===== src/rtl/div_result_bcd.sv =====
`default_nettype none
// ============================================================================
//  Module      : div_result_bcd
//  Description : Result stage behind the non-restoring divider. Captures
//                quotient, remainder and error flags on the divider's done
//                pulse, converts Q and R to packed BCD with a sequential
//                double-dabble (one iteration per clock, both operands in
//                parallel) and presents the result on a valid/ready
//                handshake. Results arriving while busy are dropped and
//                flagged on a one-cycle drop pulse.
//  Revision    : 1.0 - initial release
// ============================================================================
module div_result_bcd #(
  parameter int unsigned WIDTH  = 5,
  parameter int unsigned DIGITS = 2
) (
  input  logic                  clk,
  input  logic                  rst,        // asynchronous, active low
  input  logic                  done,
  input  logic [WIDTH-1:0]      Q,
  input  logic [WIDTH-1:0]      R,
  input  logic                  OV,
  input  logic                  DivByZero,
  input  logic                  out_ready,
  output logic                  out_valid,
  output logic [4*DIGITS-1:0]   q_bcd,
  output logic [4*DIGITS-1:0]   r_bcd,
  output logic [1:0]            err,
  output logic                  busy,
  output logic                  drop
);

  // Counter only has to reach WIDTH, so it never wraps.
  localparam int unsigned C_CNT_W = $clog2(WIDTH + 1);
  localparam int unsigned C_BCD_W = 4 * DIGITS;
  // Count value during the final iteration; the counter lands on WIDTH.
  localparam logic [C_CNT_W-1:0] C_LAST_ITER = C_CNT_W'(WIDTH - 1);

  typedef enum logic [1:0] {
    S_IDLE = 2'd0,
    S_CONV = 2'd1,
    S_HOLD = 2'd2
  } state_t;

  state_t               r_state;
  state_t               w_state_nxt;

  // Working registers: binary shift registers and BCD accumulators.
  logic [WIDTH-1:0]     r_q_bin;
  logic [WIDTH-1:0]     r_r_bin;
  logic [C_BCD_W-1:0]   r_q_acc;
  logic [C_BCD_W-1:0]   r_r_acc;
  logic [C_CNT_W-1:0]   r_cnt;

  // Result registers seen by the consumer.
  logic [C_BCD_W-1:0]   r_q_bcd;
  logic [C_BCD_W-1:0]   r_r_bcd;
  logic [1:0]           r_err;
  logic                 r_drop;

  logic [C_BCD_W-1:0]   w_q_step;
  logic [C_BCD_W-1:0]   w_r_step;
  logic                 w_last_iter;
  logic                 w_flag_err;

  // One double-dabble iteration: add 3 to each digit >= 5, then shift the
  // accumulator left by one taking the binary MSB into the LSB.
  function automatic logic [C_BCD_W-1:0] dabble_step(
    input logic [C_BCD_W-1:0] bcd,
    input logic               bin_msb
  );
    logic [C_BCD_W-1:0] adj;
    for (int d = 0; d < int'(DIGITS); d++) begin
      if (bcd[4*d +: 4] >= 4'd5) begin
        adj[4*d +: 4] = bcd[4*d +: 4] + 4'd3;
      end else begin
        adj[4*d +: 4] = bcd[4*d +: 4];
      end
    end
    return {adj[C_BCD_W-2:0], bin_msb};
  endfunction

  assign w_q_step    = dabble_step(r_q_acc, r_q_bin[WIDTH-1]);
  assign w_r_step    = dabble_step(r_r_acc, r_r_bin[WIDTH-1]);
  assign w_last_iter = (r_cnt == C_LAST_ITER);
  assign w_flag_err  = OV | DivByZero;

  // State register.
  always_ff @(posedge clk or negedge rst) begin
    if (!rst) begin
      r_state <= S_IDLE;
    end else begin
      r_state <= w_state_nxt;
    end
  end

  // Next-state logic: errored results skip conversion and go straight to HOLD.
  always_comb begin
    w_state_nxt = r_state;
    case (r_state)
      S_IDLE: begin
        if (done) begin
          w_state_nxt = w_flag_err ? S_HOLD : S_CONV;
        end
      end
      S_CONV: begin
        if (w_last_iter) begin
          w_state_nxt = S_HOLD;
        end
      end
      S_HOLD: begin
        if (out_ready) begin
          w_state_nxt = S_IDLE;
        end
      end
      default: w_state_nxt = S_IDLE;
    endcase
  end

  // Capture, iterate and load the result registers on entry to HOLD.
  always_ff @(posedge clk or negedge rst) begin
    if (!rst) begin
      r_q_bin <= '0;
      r_r_bin <= '0;
      r_q_acc <= '0;
      r_r_acc <= '0;
      r_cnt   <= '0;
      r_q_bcd <= '0;
      r_r_bcd <= '0;
      r_err   <= 2'b00;
    end else begin
      case (r_state)
        S_IDLE: begin
          if (done) begin
            r_q_bin <= Q;
            r_r_bin <= R;
            r_q_acc <= '0;
            r_r_acc <= '0;
            r_cnt   <= '0;
            if (w_flag_err) begin
              r_q_bcd <= '0;
              r_r_bcd <= '0;
              r_err   <= {OV, DivByZero};
            end
          end
        end
        S_CONV: begin
          r_q_acc <= w_q_step;
          r_r_acc <= w_r_step;
          r_q_bin <= {r_q_bin[WIDTH-2:0], 1'b0};
          r_r_bin <= {r_r_bin[WIDTH-2:0], 1'b0};
          r_cnt   <= r_cnt + 1'b1;
          if (w_last_iter) begin
            r_q_bcd <= w_q_step;
            r_r_bcd <= w_r_step;
            r_err   <= 2'b00;
          end
        end
        default: begin
          // HOLD: everything stays put until the handshake.
        end
      endcase
    end
  end

  // Flag a done that arrives while a result is in flight or waiting.
  always_ff @(posedge clk or negedge rst) begin
    if (!rst) begin
      r_drop <= 1'b0;
    end else begin
      r_drop <= done && (r_state != S_IDLE);
    end
  end

  assign out_valid = (r_state == S_HOLD);
  assign busy      = (r_state != S_IDLE);
  assign q_bcd     = r_q_bcd;
  assign r_bcd     = r_r_bcd;
  assign err       = r_err;
  assign drop      = r_drop;

endmodule
`default_nettype wire

===== config.mk =====
export PLATFORM = ihp-sg13g2
export DESIGN_NAME = div_result_bcd
export DESIGN_NICKNAME = d
export VERILOG_FILES = /design/src/rtl/div_result_bcd.sv
export SDC_FILE = /design/constraint.sdc
export NUM_CORES = 1
export LEC_CHECK = 0
export BUFFER_PORTS_ARGS = -buffer_cell sg13g2_buf_2
export CAP_MARGIN = 15
export CORE_MARGIN = 24
export CORE_UTILIZATION = 55
export DETAILED_ROUTE_END_ITERATION = 8
export GPL_TIMING_DRIVEN = 0
export PLACE_DENSITY = 0.79
export SETUP_SLACK_MARGIN = 0.2
export SYNTH_ARGS = -nofsm -noshare
export SYNTH_HDL_FRONTEND = slang
export SYNTH_SLANG_ARGS = --single-unit

===== constraint.sdc =====
create_clock -name clk -period 1.7 [get_ports clk]
set_input_delay 0.085 -clock clk [delete_from_list [all_inputs] [get_ports clk]]
set_output_delay 0.085 -clock clk [all_outputs]
set_load 0.02 [all_outputs]

==> reports/results.ini <==
[drt]
drtPass1Iterations=4
avgRoutedWirePerCell_um=25.5
via_count=1718
ant_nets=0
drt_iter0_markers=112
drt_wl_total_um=7270
vias_per_cell=6.03
drc=0

[clock_network]
clk_latency_ps=230
cts_tree=built
clk_path_buf_depth=2
clkTransAtPathRegs_ps=50
cts_buffers=9
cts.htree.levels=3
cts_num_sinks=50
cts_root_buffer=buf_4

[cells_and_area]
antenna_cells=0
final_area_um2=4970
nets=297
final_common_cell=dfrbpq_1
drive_gt1_share_pct=21.1
finish.utilization_pct=67.7
final_cell_mix=dfrbpq_1 (49), buf_2 (42), mux2_1 (33), buf_1 (19), a21oi_1 (18)
stdcell_count=285
syn2layout_area_growth_pct=15.8

[sta]
fin_worst_skew_ps=3.84
fin_ws_ps=275
fmax_ghz=0.702
slew_headroom_pct=90.6
hold_viol=0
slew_violations=0
period_needed_ps=1420
timing.final.crit_share_pct=83.8
tightest_slew_ps=236
finalSetupViolCount=0
rsz0062_at_grt=no
drv_fanout=0

[critical_path]
r2r_cells=10
crit_family=buffers and inverters
worstPathArrival_ps=1540
r2r_slack_ps=280
cp_cell_sequence=buf_16 -> buf_2 -> nor2b_2 -> nand3_1 -> o21ai_1 -> buf_8 -> buf_8 -> buf_16 -> buf_4 -> mux2_1
crit_fanout=8
crit_buf_inv=6
r2r_start=r_state[0]$_DFFE_PN0P_
endpoint_kind=register
critPathLaunchType=register
crit_type=register to register
slowest_delay_ps=210
crit_path_top_delay_cell=dfrbpq_2
reg2reg_to=q_bcd[3]$_DFFE_PN0P_
cp.required_ps=1810

[placement]
gp_congestion=0.488
io_buffers=36
placed_cells=267
place_area_um2=4750
post-dp-hpwl_um=5570
pre_cts_ws_ps=-232

[hold_path]
min_path_type=primary input to register
min_path_cells=3
worstHoldStart=DivByZero
hold_end=err[0]$_DFFE_PN0P_

[synthesis]
syn-num-nets=229
yosys_warnings=1
ys_ff_latch=50
syn_area_um2=4290
synth_cell_types=22
avgSynthCellArea_um2=20.2
netlist_instances=213
ys_seq_area_share_pct=57.1

[floorplanning]
die_w_um=136
tapCellCount=0
dieArea_um2=18600
die_h_um=136
fp-row-count=22
start_util_pct=58.4
core_area_um2=7340
io-pin-count=37

[pwr]
peakVddDrop_mv=7.55
total_leakage_power_nw=178
power.density_nw_per_um2=719

[run_status]
status=finished, final reports clean

[flow_run]
drv_cap=0

[global_routing]
grt_overflow=0
track_usage_pct=5.72
antenna_found_initial=0
grt_pass1_vias=1810
grt_max_degree=9
grt_pass1_wl_um=11600

==> report_power, final <==
part	switching, mW	internal [mW]
Clock	0.257	0.206
Sequential	0.132	1.97
Combinational	0.474	0.534
Total	0.863	2.71
==> metal layers <==
metal | global-route usage (%) | routed length, um
Metal5 | 0 | 0
Metal4 | 0 | 97
Metal2 | 14.2 | 3910
Metal3 | 9.21 | 3260
==> per-stage QoR <==
step / setup TNS [ps] / total power [mW] / hold WS [ps]
5_1_grt: 0 / 3.74 / 33.1
2_1_floorplan: 0 / 2.78 / 182
4_1_cts: 0 / 3.57 / 39.0
3_3_place_gp: 0 / 3.01 / 270
6_report: 0 / 3.57 / 55.0
3_5_place_dp: -1660 / 3.09 / 289
==> worst reg2reg max path, delay by kind of cell, from the launching register on <==
kind,cells,stage delay (ps)
flops,1,210
buf+inv,6,610
mux,1,180
simple gates,2,250
compound gates,1,90
==> what timing repair did <==
item                       in CTS  in global routing
hold buffers                    0                  0
setup endpoints to repair      20                 15
hold endpoints to repair        0                  0
pin swaps                       1                  2
resized for setup               8                  2
setup buffers                   0                  3
==> cells in the mapped netlist, drive strengths merged <==
cell | count | area (um^2)
nor2b | 5 | 45.4
and2 | 3 | 27.2
nand2 | 17 | 127
a21o | 14 | 178
inv | 9 | 49.0
a22oi | 4 | 43.4
buf | 9 | 163
or2 | 4 | 36.3
o21ai | 15 | 136
dfrbpq | 50 | 2450
nand3 | 3 | 27.2
nand2b | 9 | 81.6
a21oi | 18 | 163
nor2 | 17 | 127
nand4 | 1 | 10.9
mux2 | 33 | 599
xor2 | 2 | 29.0
==> how the worst max path moves through the flow <==
stage                           startpoint                      to  cells past startpoint
finish              r_state[0]$_DFFE_PN0P_    q_bcd[3]$_DFFE_PN0P_                     10
global route        r_state[1]$_DFFE_PN0P_  r_r_bin[2]$_DFFE_PN0P_                      8
CTS                 r_state[1]$_DFFE_PN0P_  r_r_bin[2]$_DFFE_PN0P_                      8
detailed placement  r_state[0]$_DFFE_PN0P_    q_bcd[4]$_DFFE_PN0P_                     10
global placement    r_state[1]$_DFFE_PN0P_    q_bcd[4]$_DFFE_PN0P_                      5
floorplan           r_state[0]$_DFFE_PN0P_    q_bcd[1]$_DFFE_PN0P_                      7
==> kinds of logic after synthesis <==
logic type      after synthesis  synth area share, %
simple gates                 59                 11.2
compound gates               51                 12.1
flops                        50                 57.1
mux                          33                 13.9
buf+inv                      18                 4.95
xor+xnor                      2                0.676
==> flip-flops by register name, indices dropped and copies added (netlist names), 3 cells and up <==
name	cells
q_bcd	8
r_cnt	3
r_q_acc	8
r_r_bin	5
r_q_bin	5
r_bcd	8
r_r_acc	8
==> cell type report <==
| type | count | area (um^2) |
|---|---|---|
| Multi-Input combinational cell | 145 | 1630 |
| Clock inverter | 6 | 32.7 |
| Buffer | 9 | 163 |
| Timing Repair Buffer | 57 | 508 |
| Sequential cell | 50 | 2450 |
| Fill cell | 345 | 2380 |
| Clock buffer | 9 | 131 |
| Inverter | 9 | 49.0 |
Note: power is estimated with default switching activity, not from simulation.
